`config.mk`:
```
export PLATFORM = ihp-sg13g2
export DESIGN_NAME = dma_engine
export DESIGN_NICKNAME = d
export VERILOG_FILES = /design/src/rtl/dma_engine.sv
export SDC_FILE = /design/constraint.sdc
export NUM_CORES = 1
export LEC_CHECK = 0
export ABC_CLOCK_PERIOD_IN_PS = 1900
export BUFFER_PORTS_ARGS = -buffer_cell sg13g2_buf_2
export CAP_MARGIN = 40
export CELL_PAD_IN_SITES_DETAIL_PLACEMENT = 1
export CELL_PAD_IN_SITES_GLOBAL_PLACEMENT = 1
export CORE_ASPECT_RATIO = 1.2
export CORE_MARGIN = 20
export CORE_UTILIZATION = 44
export DETAILED_ROUTE_END_ITERATION = 6
export PLACE_DENSITY = 0.83
export SLEW_MARGIN = 30
export SYNTH_ARGS = -nofsm -noshare
export SYNTH_HDL_FRONTEND = slang
export SYNTH_SLANG_ARGS = --single-unit
```
`constraint.sdc`:
```
create_clock -name clk -period 1.9 [get_ports clk]
set_clock_uncertainty 0.05 [all_clocks]
set_input_delay 0.285 -clock clk [delete_from_list [all_inputs] [get_ports clk]]
set_output_delay 0.285 -clock clk [all_outputs]
set_load 0.02 [all_outputs]
```
`src/rtl/dma_engine.sv`:
```
// Single-channel word-copy DMA master: software-programmed SRC/DST/LEN,
// read-capture-write per word, bounded bursts per grant, done/error interrupt.
module dma_engine #(
  parameter int MAX_BURST = 8
) (
  input  logic        clk,
  input  logic        reset,
  input  logic        cfg_select,
  input  logic [3:0]  cfg_address,
  input  logic [31:0] cfg_write_data,
  input  logic [1:0]  cfg_mode,
  output logic [31:0] cfg_read_data,
  output logic        bus_req,
  input  logic        bus_gnt,
  input  logic        ds_cpu_halt,
  output logic [31:0] dma_address,
  output logic [31:0] dma_write_data,
  output logic [1:0]  dma_reqw,
  output logic        dma_reqs,
  output logic [1:0]  dma_mode,
  input  logic [31:0] dma_read_data,
  output logic        irq
);

  localparam int BW = $clog2(MAX_BURST + 1);

  typedef enum logic [2:0] {
    S_IDLE,
    S_REQ,
    S_RD,
    S_CAP,
    S_WR,
    S_DONE,
    S_REL
  } state_t;

  state_t        r_state;
  state_t        w_state_next;
  logic [31:0]   r_src;
  logic [31:0]   r_dst;
  logic [31:0]   r_buf;
  logic [15:0]   r_len;
  logic [BW-1:0] r_burst;
  logic          r_busy;
  logic          r_done;
  logic          r_err;
  logic          r_ie;
  logic          r_irq;

  logic          w_cfg_wr;
  logic [1:0]    w_offset;
  logic          w_start;
  logic          w_misalign;
  logic          w_own;
  logic          w_capture;
  logic          w_word_done;
  logic          w_last_of_burst;
  logic          w_unused;

  assign w_offset        = cfg_address[3:2];
  assign w_cfg_wr        = cfg_select && (cfg_mode == 2'b10);
  assign w_start         = w_cfg_wr && (w_offset == 2'd3) && cfg_write_data[0] && !r_busy;
  assign w_misalign      = (r_src[1:0] != 2'b00) || (r_dst[1:0] != 2'b00);
  assign w_own           = bus_gnt && !ds_cpu_halt;
  assign w_last_of_burst = (r_burst == BW'(MAX_BURST - 1));
  assign w_unused        = ^cfg_address[1:0];

  assign dma_reqw = 2'b10;
  assign dma_reqs = 1'b0;
  assign irq      = r_irq;

  always_comb begin
    cfg_read_data = 32'd0;
    case (w_offset)
      2'd0: cfg_read_data = r_src;
      2'd1: cfg_read_data = r_dst;
      2'd2: cfg_read_data = {16'd0, r_len};
      2'd3: cfg_read_data = {27'd0, r_err, r_ie, r_done, r_busy, 1'b0};
      default: cfg_read_data = 32'd0;
    endcase
  end

  always_ff @(posedge clk) begin
    if (reset) begin
      r_state <= S_IDLE;
    end else begin
      r_state <= w_state_next;
    end
  end

  // Any loss of ownership mid-word drops back to REQ with the bus idle that
  // cycle; the whole read-capture-write is replayed once ownership returns.
  always_comb begin
    w_state_next   = r_state;
    bus_req        = 1'b0;
    dma_mode       = 2'b00;
    dma_address    = 32'd0;
    dma_write_data = 32'd0;
    w_capture      = 1'b0;
    w_word_done    = 1'b0;
    case (r_state)
      S_IDLE: begin
        if (w_start && !w_misalign && (r_len != 16'd0)) begin
          w_state_next = S_REQ;
        end
      end
      S_REQ: begin
        bus_req = 1'b1;
        if (w_own) begin
          w_state_next = S_RD;
        end
      end
      S_RD: begin
        bus_req = 1'b1;
        if (w_own) begin
          dma_mode     = 2'b01;
          dma_address  = r_src;
          w_state_next = S_CAP;
        end else begin
          w_state_next = S_REQ;
        end
      end
      S_CAP: begin
        bus_req = 1'b1;
        if (w_own) begin
          w_capture    = 1'b1;
          w_state_next = S_WR;
        end else begin
          w_state_next = S_REQ;
        end
      end
      S_WR: begin
        bus_req = 1'b1;
        if (w_own) begin
          dma_mode       = 2'b10;
          dma_address    = r_dst;
          dma_write_data = r_buf;
          w_word_done    = 1'b1;
          if (r_len == 16'd1) begin
            w_state_next = S_DONE;
          end else if (w_last_of_burst) begin
            w_state_next = S_REL;
          end else begin
            w_state_next = S_RD;
          end
        end else begin
          w_state_next = S_REQ;
        end
      end
      S_DONE:  w_state_next = S_IDLE;
      S_REL:   w_state_next = S_REQ;
      default: w_state_next = S_IDLE;
    endcase
  end

  // Status-set assignments sit after the write-1-to-clear ones so a
  // same-cycle set always wins.
  always_ff @(posedge clk) begin
    if (reset) begin
      r_src   <= 32'd0;
      r_dst   <= 32'd0;
      r_len   <= 16'd0;
      r_buf   <= 32'd0;
      r_burst <= '0;
      r_busy  <= 1'b0;
      r_done  <= 1'b0;
      r_err   <= 1'b0;
      r_ie    <= 1'b0;
      r_irq   <= 1'b0;
    end else begin
      r_irq <= r_done & r_ie;

      if (w_cfg_wr && !r_busy) begin
        case (w_offset)
          2'd0:    r_src <= cfg_write_data;
          2'd1:    r_dst <= cfg_write_data;
          2'd2:    r_len <= cfg_write_data[15:0];
          default: ;
        endcase
      end

      if (w_cfg_wr && (w_offset == 2'd3)) begin
        r_ie <= cfg_write_data[3];
        if (cfg_write_data[2]) r_done <= 1'b0;
        if (cfg_write_data[4]) r_err  <= 1'b0;
      end

      if (w_start) begin
        if (w_misalign) begin
          r_err  <= 1'b1;
          r_done <= 1'b1;
        end else if (r_len == 16'd0) begin
          r_done <= 1'b1;
        end else begin
          r_busy  <= 1'b1;
          r_burst <= '0;
        end
      end

      if (w_capture) begin
        r_buf <= dma_read_data;
      end

      if (w_word_done) begin
        r_src   <= r_src + 32'd4;
        r_dst   <= r_dst + 32'd4;
        r_len   <= r_len - 16'd1;
        r_burst <= r_burst + 1'b1;
      end

      if (r_state == S_REL) begin
        r_burst <= '0;
      end

      if (r_state == S_DONE) begin
        r_done <= 1'b1;
        r_busy <= 1'b0;
      end
    end
  end

endmodule

```
==> impl_metrics.py, run 1 <==
metrics = {
    "status": {
        "status": "finished with violations",
        "violations": "fanout limit",
    },
    "synthesis": {
        "syn_area_um2": 15510,
        "ys_top_cells_by_area": "dfrbpq_1 39%, a21oi_1 8.1%, nand2_1 7.2%, o21ai_1 4.5%, a22oi_1 4.5%",
        "synth_common_cells": "153 x nand2_1, 138 x a21oi_1, 124 x dfrbpq_1, 77 x o21ai_1, 67 x nor2_1",
        "synth_top_cell_area_share_pct": 39.18,
        "synth_area_leader_cell": "dfrbpq_1",
        "yosysWarnings": 1,
        "yosysSeqAreaShare_pct": 39.18,
        "ys_seq_elements": 124,
        "synthMostInstantiatedCell": "nand2_1",
        "syn_avg_cell_area_um2": 14.01,
        "synth.distinct_cells": 41,
        "synth_top_flop_cell": "dfrbpq_1",
        "netlist_instances": 1107,
    },
    "setup_path": {
        "endpoint_kind": "output port",
        "cp.arrival_ps": 1460,
        "max_stage_delay_ps": 200,
        "critical_path.max_fanout": 8,
        "crit_type": "flop to output port",
        "crit_chain": "nor2b_2, nand3b_1, buf_4, inv_4, buf_4, buf_8, a22oi_1, inv_1, buf_2",
        "critPathLaunchType": "flop",
        "slowest_stage": "dfrbpq_2",
        "cp_common_cell": "buf_4",
        "cp.required_ps": 1560,
    },
    "die": {
        "core_um2": 34230,
        "start_util_pct": 45.29,
        "taps": 0,
        "ioPinCount": 178,
        "rows": 53,
        "die_x_um": 211.4,
        "die_h_um": 245.6,
        "dieArea_um2": 51920,
    },
    "final_layout": {
        "drive_gt1_share_pct": 18.14,
        "antenna_cells": 0,
        "syn2layout_area_growth_pct": 24.78,
        "final_nets": 1550,
        "final_cell_area_um2": 19350,
    },
    "power": {
        "ir_drop_v": 0.01598,
        "total_leakage_power_nw": 860.6,
        "power.density_nw_per_um2": 384.2,
    },
    "min_path": {
        "hold_path_class": "input pin to flop",
    },
    "placement": {
        "dp_hpwl_um": 35530,
        "gp_congestion": 0.5564,
        "port_buffers": 172,
        "dpl_cell_area_um2": 17720,
    },
    "global_routing": {
        "grtUsageTotal_pct": 11.48,
        "grt_pass1_vias": 9389,
        "grt_start_max_net_pins": 17,
        "grt_pass1_wl_um": 68740,
        "overflow": 0,
        "antenna_found_initial": 0,
    },
    "timing": {
        "hold_ws_ps": 37.29,
        "worstMarginPinSlew_ps": 412.5,
        "fanout_violations": 1,
        "final-hold-violation-count": 0,
        "fin_crit_sh_pct": 94.23,
        "slew_headroom_pct": 83.55,
        "setup_viol": 0,
        "tns_ps": 0,
        "maxSlewViolCount": 0,
        "min_period_ps": 1790,
        "fmax_mhz": 558.6,
    },
    "cts": {
        "path_clk_slew_ps": 20,
        "cts_tree": "done",
        "cts_sinks": 124,
        "cts_root_buf": "buf_8",
        "htreeDepth": 5,
        "cts_hold_buf": 0,
        "numCtsBuffers": 49,
        "clockBufferDepth": 3,
        "clock_latency_ps": 370,
    },
    "detailed_routing": {
        "wl_per_cell_um": 30.76,
        "avgViaCountPerCell": 6.285,
        "firstDrtPassIters": 5,
        "drt-total-wl_um": 45430,
        "drt_iter0_drc": 707,
        "dr_total_vias": 9283,
        "drtAntennaViolNets": 0,
        "post-route-drc-count": 0,
    },
    "flow_run": {
        "maxCapViolCount": 0,
    },
}
## through the flow
| step | worst slack, ps | util (%) | total power [mW] | instances |
|---|---|---|---|---|
| after detailed placement | 158.7 | 51.75 | 3.899 | 1417 |
| after CTS | 7.312 | 56.27 | 7.444 | 1470 |
| after floorplan | 346.9 | - | 3.777 | 1232 |
| after global placement | 175.8 | 51.75 | 3.894 | 1417 |
| final | 109.7 | 56.52 | 7.434 | 1477 |
| after global routing | -1.919 | 56.52 | 7.610 | 1477 |
## area by class of cell
class / count / area, µm²
clock buffer: 49 / 1504
clock inverter: 4 / 21.77
fill: 2525 / 14890
inverter: 61 / 339.3
multi-input combinational: 787 / 7664
sequential: 124 / 6076
tie: 127 / 921.7
timing repair buffer: 325 / 2821
## flip-flops by register name, indices dropped and copies added, names as in the netlist
register,flops
r_burst,4
irq,1
r_src,32
r_err,1
r_state,3
r_buf,32
r_len,16
r_done,1
r_busy,1
r_dst,32
r_ie,1
## cell families after synthesis
logic type             count (synthesis)  share of synthesized area (%)
multiplexers                          20                          2.867
AO/OA/AOI/OAI                        312                          20.09
AND/OR/NAND/NOR                      451                          26.09
XOR/XNOR                               4                         0.3745
buffers and inverters                194                          11.31
flip-flops                           124                          39.18
other                                  2                        0.09363
## worst paths after layout
kind | startpoint | endpoint | slack (ps) | cells past startpoint
worst min register to register | r_buf[17]$_SDFFE_PP0P_ | r_buf[17]$_SDFFE_PP0P_ | 240 | 2
worst max register to register | r_state[2]$_SDFFE_PP0P_ | r_len[15]$_SDFFE_PP0P_ | 120 | 12
worst max-delay path | r_state[2]$_SDFFE_PP0P_ | dma_address[31] | 110 | 9
worst min-delay path | dma_read_data[11] | r_buf[11]$_SDFFE_PP0P_ | 40 | 3
## where the power goes
part	internal [mW]	switching, mW
Combinational	0.0982	0.190
Clock	2.50	1.05
Sequential	3.57	0.0226
## critical path: cells and delay by family (launching register included)
family                 cells  cell delay (ps)
buffers and inverters      6              540
AND/OR/NAND/NOR            2              240
flip-flops                 1              200
AO/OA/AOI/OAI              1              100
## cell usage in the layout (no fill, tap or decap), types with 2 or more instances in the layout
| cell | instances |
|---|---|
| buf_4 | 10 |
| buf_1 | 124 |
| and4_1 | 10 |
| nand2_1 | 153 |
| xor2_1 | 3 |
| and4_2 | 2 |
| tiehi | 125 |
| buf_8 | 36 |
| buf_2 | 188 |
| or4_1 | 6 |
| o21ai_1 | 77 |
| a22oi_1 | 64 |
| a21oi_1 | 138 |
| nor2b_1 | 6 |
| or2_1 | 6 |
| mux4_1 | 4 |
| a221oi_1 | 28 |
| nand3_1 | 24 |
| buf_16 | 16 |
| mux2_1 | 15 |
| nor4_2 | 7 |
| tielo | 2 |
| dfrbpq_1 | 123 |
| inv_1 | 63 |
| nor4_1 | 17 |
| nor3_2 | 2 |
| nand4_1 | 20 |
| and2_1 | 61 |
| a21o_1 | 5 |
| nand2b_1 | 10 |
| nor3_1 | 37 |
| nor2_1 | 67 |
| nand3b_1 | 8 |
| and3_1 | 12 |
## repair_timing
action	4_1_cts	5_1_grt
setup endpoints to repair	32	54
resized for setup	3	11
pin swaps	0	1
setup buffers	0	7
## per-layer routing
metal / routed length [µm] / part of all wire (%) / track usage, % / vias up
Metal1: - / - / - / 4571
Metal2: 23400 / 52 / 29.67 / 4349
Metal3: 19220 / 42 / 16.98 / 357
Metal4: 2790 / 6.1 / 0.7153 / 6
Metal5: 24 / 0.053 / 0 / -
Power figures use the tool's default switching activity.
==> run 2: changes to the inputs <==
--- a/config.mk
+++ b/config.mk
@@ -5,16 +5,17 @@
 export SDC_FILE = /design/constraint.sdc
 export NUM_CORES = 1
 export LEC_CHECK = 0
-export ABC_CLOCK_PERIOD_IN_PS = 1900
+export ABC_CLOCK_PERIOD_IN_PS = 2200
 export BUFFER_PORTS_ARGS = -buffer_cell sg13g2_buf_2
 export CAP_MARGIN = 40
 export CELL_PAD_IN_SITES_DETAIL_PLACEMENT = 1
 export CELL_PAD_IN_SITES_GLOBAL_PLACEMENT = 1
 export CORE_ASPECT_RATIO = 1.2
 export CORE_MARGIN = 20
-export CORE_UTILIZATION = 44
+export CORE_UTILIZATION = 48
 export DETAILED_ROUTE_END_ITERATION = 6
-export PLACE_DENSITY = 0.83
+export GPL_TIMING_DRIVEN = 0
+export PLACE_DENSITY = 0.9
 export SLEW_MARGIN = 30
 export SYNTH_ARGS = -nofsm -noshare
 export SYNTH_HDL_FRONTEND = slang
==> constraint.sdc (replaced) <==
create_clock -name clk -period 2.2 [get_ports clk]
set_clock_uncertainty 0.05 [all_clocks]
set_input_delay 0.33 -clock clk [delete_from_list [all_inputs] [get_ports clk]]
set_output_delay 0.33 -clock clk [all_outputs]
set_load 0.02 [all_outputs]
==> impl_metrics.py, run 2 (synthesis results as in run 1) <==
metrics = {
    "status": {
        "status": "finished with violations",
        "violations": "fanout limit",
    },
    "cts": {
        "clockBufferDepth": 3,
        "cts_tree": "done",
        "path_clk_slew_ps": 30,
        "htreeDepth": 5,
        "cts_sinks": 124,
        "clock_latency_ps": 380,
        "cts_root_buf": "buf_8",
        "cts_hold_buf": 0,
        "numCtsBuffers": 49,
    },
    "final_layout": {
        "utilization_pct": 66.70,
        "reg.largest.list": "r_buf x32, r_dst x32, r_src x32",
        "mostFrequentLayoutCells": "207 x buf_2, 153 x nand2_1, 143 x buf_1",
        "drive_gt1_share_pct": 21.70,
        "syn2layout_area_growth_pct": 35.72,
        "layout.cells.non_filler": 1562,
        "antenna_cells": 0,
        "final_nets": 1635,
        "final_cell_area_um2": 21050,
        "final_common_cell": "buf_2",
    },
    "setup_path": {
        "cp.required_ps": 2340,
        "rr_endpoint": "r_src[13]$_SDFFE_PP0P_",
        "regToRegStartpoint": "r_busy$_SDFFE_PP0P_",
        "r2r_cells": 11,
        "cp.arrival_ps": 2270,
        "rrSetupSlack_ps": 70,
        "critical_path.max_fanout": 8,
        "endpoint_kind": "flop",
        "critPathLaunchType": "flop",
        "crit_type": "flop to flop",
    },
    "global_routing": {
        "grtUsageTotal_pct": 18.01,
        "overflow": 0,
        "grt_start_max_net_pins": 17,
        "antenna_found_initial": 0,
        "grt_pass1_wl_um": 93770,
        "grt_pass1_vias": 10752,
    },
    "power": {
        "p_int_mw": 5.345,
        "switching_share_pct": 18.92,
        "power_frac_seq_pct": 46.9,
        "power.density_nw_per_um2": 313.3,
        "ir_drop_v": 0.01084,
        "clock_power_share_pct": 48.1,
        "total_leakage_power_nw": 618.4,
        "p_comb_share_pct": 4.9,
        "power.switching_mw": 1.248,
    },
    "placement": {
        "dp_slack_ps": -783.6,
        "gp_congestion": 0.5645,
        "placed_cells": 1486,
        "dpl_cell_area_um2": 18560,
        "port_buffers": 169,
        "dp_hpwl_um": 43840,
    },
    "min_path": {
        "hold_path_class": "input pin to flop",
        "min_from": "dma_read_data[12]",
        "min_delay_worst_endpoint": "r_buf[12]$_SDFFE_PP0P_",
        "holdPathStages": 3,
    },
    "timing": {
        "setup_viol": 0,
        "fin_crit_sh_pct": 96.67,
        "fanout_violations": 1,
        "slew_headroom_pct": 79.01,
        "fmax_mhz": 470.2,
        "final-hold-violation-count": 0,
        "min_period_ps": 2127,
        "maxSlewViolCount": 0,
        "worstMarginPinSlew_ps": 526.2,
        "setup_slack_ps": 73.34,
    },
    "die": {
        "core_um2": 31550,
        "ioPinCount": 178,
        "rows": 51,
        "taps": 0,
        "start_util_pct": 49.14,
        "die_h_um": 236.9,
        "dieArea_um2": 48340,
        "die_x_um": 204.1,
    },
    "detailed_routing": {
        "wl_metal3_um": 25550,
        "wl_metal2_um": 30210,
        "wl_per_cell_um": 42.66,
        "drt-total-wl_um": 66640,
        "drt_iter0_drc": 1262,
        "avgViaCountPerCell": 7.275,
        "post-route-drc-count": 0,
        "firstDrtPassIters": 6,
        "dr_total_vias": 11363,
        "drtAntennaViolNets": 0,
        "dr_wl_metal4_um": 10530,
    },
    "flow_run": {
        "maxCapViolCount": 0,
    },
}
## run 2: cell types whose count changed in the layout (fill, tap and decap cells not counted), sizes merged
cell  previous run  this run
buf            374       459
## run 2: critical path, stage by stage, from the launching register on
cell      delay [ps]
dfrbpq_1         180
buf_1            100
buf_2            160
or4_1            250
buf_4             90
buf_2            140
nor2_1            90
buf_2            180
buf_2            170
buf_4            170
nand2_1           90
a221oi_1         260
## run 2: power by group through the flow
stage | Sequential [mW] | Combinational [mW] | Clock [mW]
3_3_place_gp | 3.12 | 0.261 | 0
5_1_grt | 3.10 | 0.343 | 3.24
4_1_cts | 3.09 | 0.292 | 3.08
3_5_place_dp | 3.12 | 0.287 | 0
2_1_floorplan | 3.11 | 0.147 | 0
6_report | 3.09 | 0.326 | 3.17
## run 2: cell type report
cell class | count | area, µm²
plain buffers | 132 | 1629
clock buffers | 49 | 1504
clock inverters | 4 | 21.77
fillers | 2187 | 10510
inverters | 61 | 348.4
multi-input cells | 787 | 7677
flip-flops and latches | 124 | 6076
tie cells | 127 | 921.7
repair buffers | 278 | 2867
## run 2: routing by layer
layer   up-vias  global-route usage [%]  part of all wire, %
Metal1     4752                       -                    -
Metal4       51                   5.906                   16
Metal5        -                 0.08606                 0.52
Metal2     5464                   45.48                   45
Metal3     1096                   23.99                   38
## run 2: repair_timing
item | 4_1_cts | 5_1_grt
setup buffers | 21 | 6
setup endpoints to repair | 107 | 109
pin swaps | 5 | 5
resized for setup | 94 | 19
## run 2: worst max path at each step
| stage | endpoint | from |
|---|---|---|
| CTS | dma_address[30] | r_state[2]$_SDFFE_PP0P_ |
| detailed placement | dma_address[30] | bus_gnt |
| global placement | dma_address[30] | bus_gnt |
| finish | r_src[13]$_SDFFE_PP0P_ | r_busy$_SDFFE_PP0P_ |
| floorplan | dma_write_data[25] | bus_gnt |
| global route | dma_write_data[18] | r_state[2]$_SDFFE_PP0P_ |
## run 2: per-stage QoR
step / setup TNS [ps] / hold slack, ps / total power, mW
3_3_place_gp: 0 / 223.0 / 3.378
6_report: 0 / 72.44 / 6.593
3_5_place_dp: -46630 / 232.8 / 3.406
5_1_grt: -7.433 / 26.62 / 6.678
4_1_cts: -153.6 / 55.65 / 6.466
2_1_floorplan: 0 / 214.4 / 3.262
==> run 3: changes to the inputs <==
--- a/config.mk
+++ b/config.mk
@@ -10,12 +10,12 @@
 export CAP_MARGIN = 40
 export CELL_PAD_IN_SITES_DETAIL_PLACEMENT = 1
 export CELL_PAD_IN_SITES_GLOBAL_PLACEMENT = 1
-export CORE_ASPECT_RATIO = 1.2
+export CORE_ASPECT_RATIO = 0.5
 export CORE_MARGIN = 20
-export CORE_UTILIZATION = 48
+export CORE_UTILIZATION = 35
 export DETAILED_ROUTE_END_ITERATION = 6
 export GPL_TIMING_DRIVEN = 0
-export PLACE_DENSITY = 0.9
+export PLACE_DENSITY = 0.69
 export SLEW_MARGIN = 30
 export SYNTH_ARGS = -nofsm -noshare
 export SYNTH_HDL_FRONTEND = slang
==> impl_metrics.py, run 3 (synthesis results as in run 1) <==
metrics = {
    "status": {
        "status": "finished with violations",
        "violations": "fanout limit",
    },
    "timing": {
        "maxSlewViolCount": 0,
        "min_period_ps": 2115,
        "fin_crit_sh_pct": 96.13,
        "setup_slack_ps": 85.10,
        "fmax_mhz": 472.8,
        "worstMarginPinSlew_ps": 507.3,
        "fanout_violations": 1,
        "final-hold-violation-count": 0,
        "setup_viol": 0,
        "slew_headroom_pct": 79.77,
    },
    "detailed_routing": {
        "dr_wl_metal4_um": 2785,
        "drt-total-wl_um": 57550,
        "wl_per_cell_um": 37.10,
        "post-route-drc-count": 0,
        "avgViaCountPerCell": 6.194,
        "dr_total_vias": 9607,
        "wl_metal2_um": 27870,
        "drt_iter0_drc": 595,
        "wl_metal3_um": 26630,
        "drtAntennaViolNets": 0,
        "firstDrtPassIters": 5,
    },
    "setup_path": {
        "crit_type": "input pin to output port",
        "critical_path.max_fanout": 8,
        "rr_endpoint": "r_src[5]$_SDFFE_PP0P_",
        "critPathBufInv": 7,
        "crit_chain": "buf_2, inv_1, buf_1, buf_1, nor2_2, buf_1, buf_1, nand2_1, o21ai_1, buf_2",
        "slowest_stage": "buf_1",
        "regToRegStartpoint": "r_busy$_SDFFE_PP0P_",
        "cp_common_cell": "buf_1",
        "cp.arrival_ps": 1730,
        "rrSetupSlack_ps": 150,
        "r2r_cells": 11,
        "cp.required_ps": 1820,
        "cpLargestDelayFamily": "buffers and inverters",
        "critPathLaunchType": "input pin",
        "max_stage_delay_ps": 270,
        "endpoint_kind": "output port",
    },
    "final_layout": {
        "antenna_cells": 0,
        "final_common_cell": "buf_2",
        "layout.cells.non_filler": 1551,
        "syn2layout_area_growth_pct": 39.70,
        "reg.largest.list": "r_buf x32, r_dst x32, r_src x32",
        "drive_gt1_share_pct": 21.41,
        "final_nets": 1624,
        "utilization_pct": 50.76,
        "mostFrequentLayoutCells": "206 x buf_2, 153 x nand2_1, 138 x a21oi_1",
        "n_fill_cell": 3020,
    },
    "die": {
        "ioPinCount": 178,
        "die_h_um": 188.8,
        "dieArea_um2": 63760,
        "core_um2": 42680,
        "start_util_pct": 36.33,
        "rows": 38,
        "die_x_um": 337.7,
        "taps": 0,
    },
    "global_routing": {
        "overflow": 0,
        "grt_pass1_vias": 10005,
        "antenna_found_initial": 0,
        "grtUsageTotal_pct": 11.72,
        "grt_start_max_net_pins": 17,
        "grt_pass1_wl_um": 82760,
    },
    "power": {
        "p_total_mw": 7.754,
        "total_leakage_power_nw": 1321,
        "power.density_nw_per_um2": 357.9,
        "ir_drop_v": 0.009079,
    },
    "cts": {
        "cts_tree": "done",
        "clock_latency_ps": 300,
        "numCtsBuffers": 49,
        "path_clk_slew_ps": 20,
        "cts_sinks": 124,
        "cts_hold_buf": 0,
        "htreeDepth": 5,
        "clockBufferDepth": 3,
        "cts_root_buf": "buf_16",
    },
    "min_path": {
        "holdPathStages": 3,
        "min_delay_worst_endpoint": "r_buf[31]$_SDFFE_PP0P_",
        "hold_path_class": "input pin to flop",
        "min_from": "dma_read_data[31]",
    },
    "placement": {
        "dp_hpwl_um": 46460,
        "gp_congestion": 0.5307,
        "placed_cells": 1486,
        "dp_slack_ps": -849.7,
        "port_buffers": 169,
    },
    "flow_run": {
        "maxCapViolCount": 0,
    },
}
run 3: layout make-up:
| class | count | area, µm² | share of cell area, % |
|---|---|---|---|
| Tie cell | 127 | 921.7 | 4.255 |
| Clock buffer | 49 | 2223 | 10.26 |
| Multi-Input combinational cell | 787 | 7673 | 35.42 |
| Sequential cell | 124 | 6076 | 28.05 |
| Timing Repair Buffer | 267 | 2732 | 12.61 |
| Buffer | 132 | 1675 | 7.731 |
| Clock inverter | 4 | 21.77 | 0.1005 |
| Inverter | 61 | 339.3 | 1.566 |
run 3: timing repair:
action                     4_1_cts  5_1_grt
resized for setup               79       16
setup endpoints to repair      102       83
pin swaps                        4        2
setup buffers                    7        7
run 3: power by group:
group          switching (mW)  internal [mW]
Sequential             0.0115           3.09
Clock                    1.12           3.23
Combinational           0.209          0.101
run 3: how the worst max path moves through the flow:
| stage | start | end | slack [ps] | depth (start not counted) |
|---|---|---|---|---|
| 3_5_place_dp | bus_gnt | dma_address[1] | -850 | 15 |
| 4_1_cts | r_state[2]$_SDFFE_PP0P_ | dma_write_data[29] | 20 | 14 |
| 3_3_place_gp | bus_gnt | dma_write_data[27] | 20 | 10 |
| 5_1_grt | r_state[2]$_SDFFE_PP0P_ | dma_address[30] | -9 | 14 |
| 6_report | cfg_address[2] | cfg_read_data[14] | 90 | 10 |
| 2_1_floorplan | bus_gnt | dma_write_data[25] | 560 | 8 |
run 3: worst register-to-register path, stage by stage, from the launching register on:
cell      delay (ps)
dfrbpq_1         160
buf_1             90
buf_1            160
or4_1            230
buf_4             90
buf_1            240
nor2_1           110
buf_2            180
buf_2            170
buf_2            210
a22oi_1          120
a21oi_1          100
run 3: layer usage:
layer | up-vias | track usage [%] | share of wire (%)
Metal3 | 354 | 19.97 | 46
Metal2 | 4511 | 26.94 | 48
Metal1 | 4733 | - | -
Metal5 | - | 0.1347 | 0.44
Metal4 | 9 | 0.5116 | 4.8
run 3: per-stage QoR:
| stage | hold WS (ps) | setup TNS [ps] | cell area (µm²) |
|---|---|---|---|
| finish | 156.5 | 0 | 21660 |
| global route | 97.09 | -22.05 | 21660 |
| CTS | 117.7 | 0 | 21480 |
| detailed placement | 237.4 | -54900 | 18560 |
| global placement | 223.7 | 0 | 17950 |
| floorplan | 214.4 | 0 | 16410 |
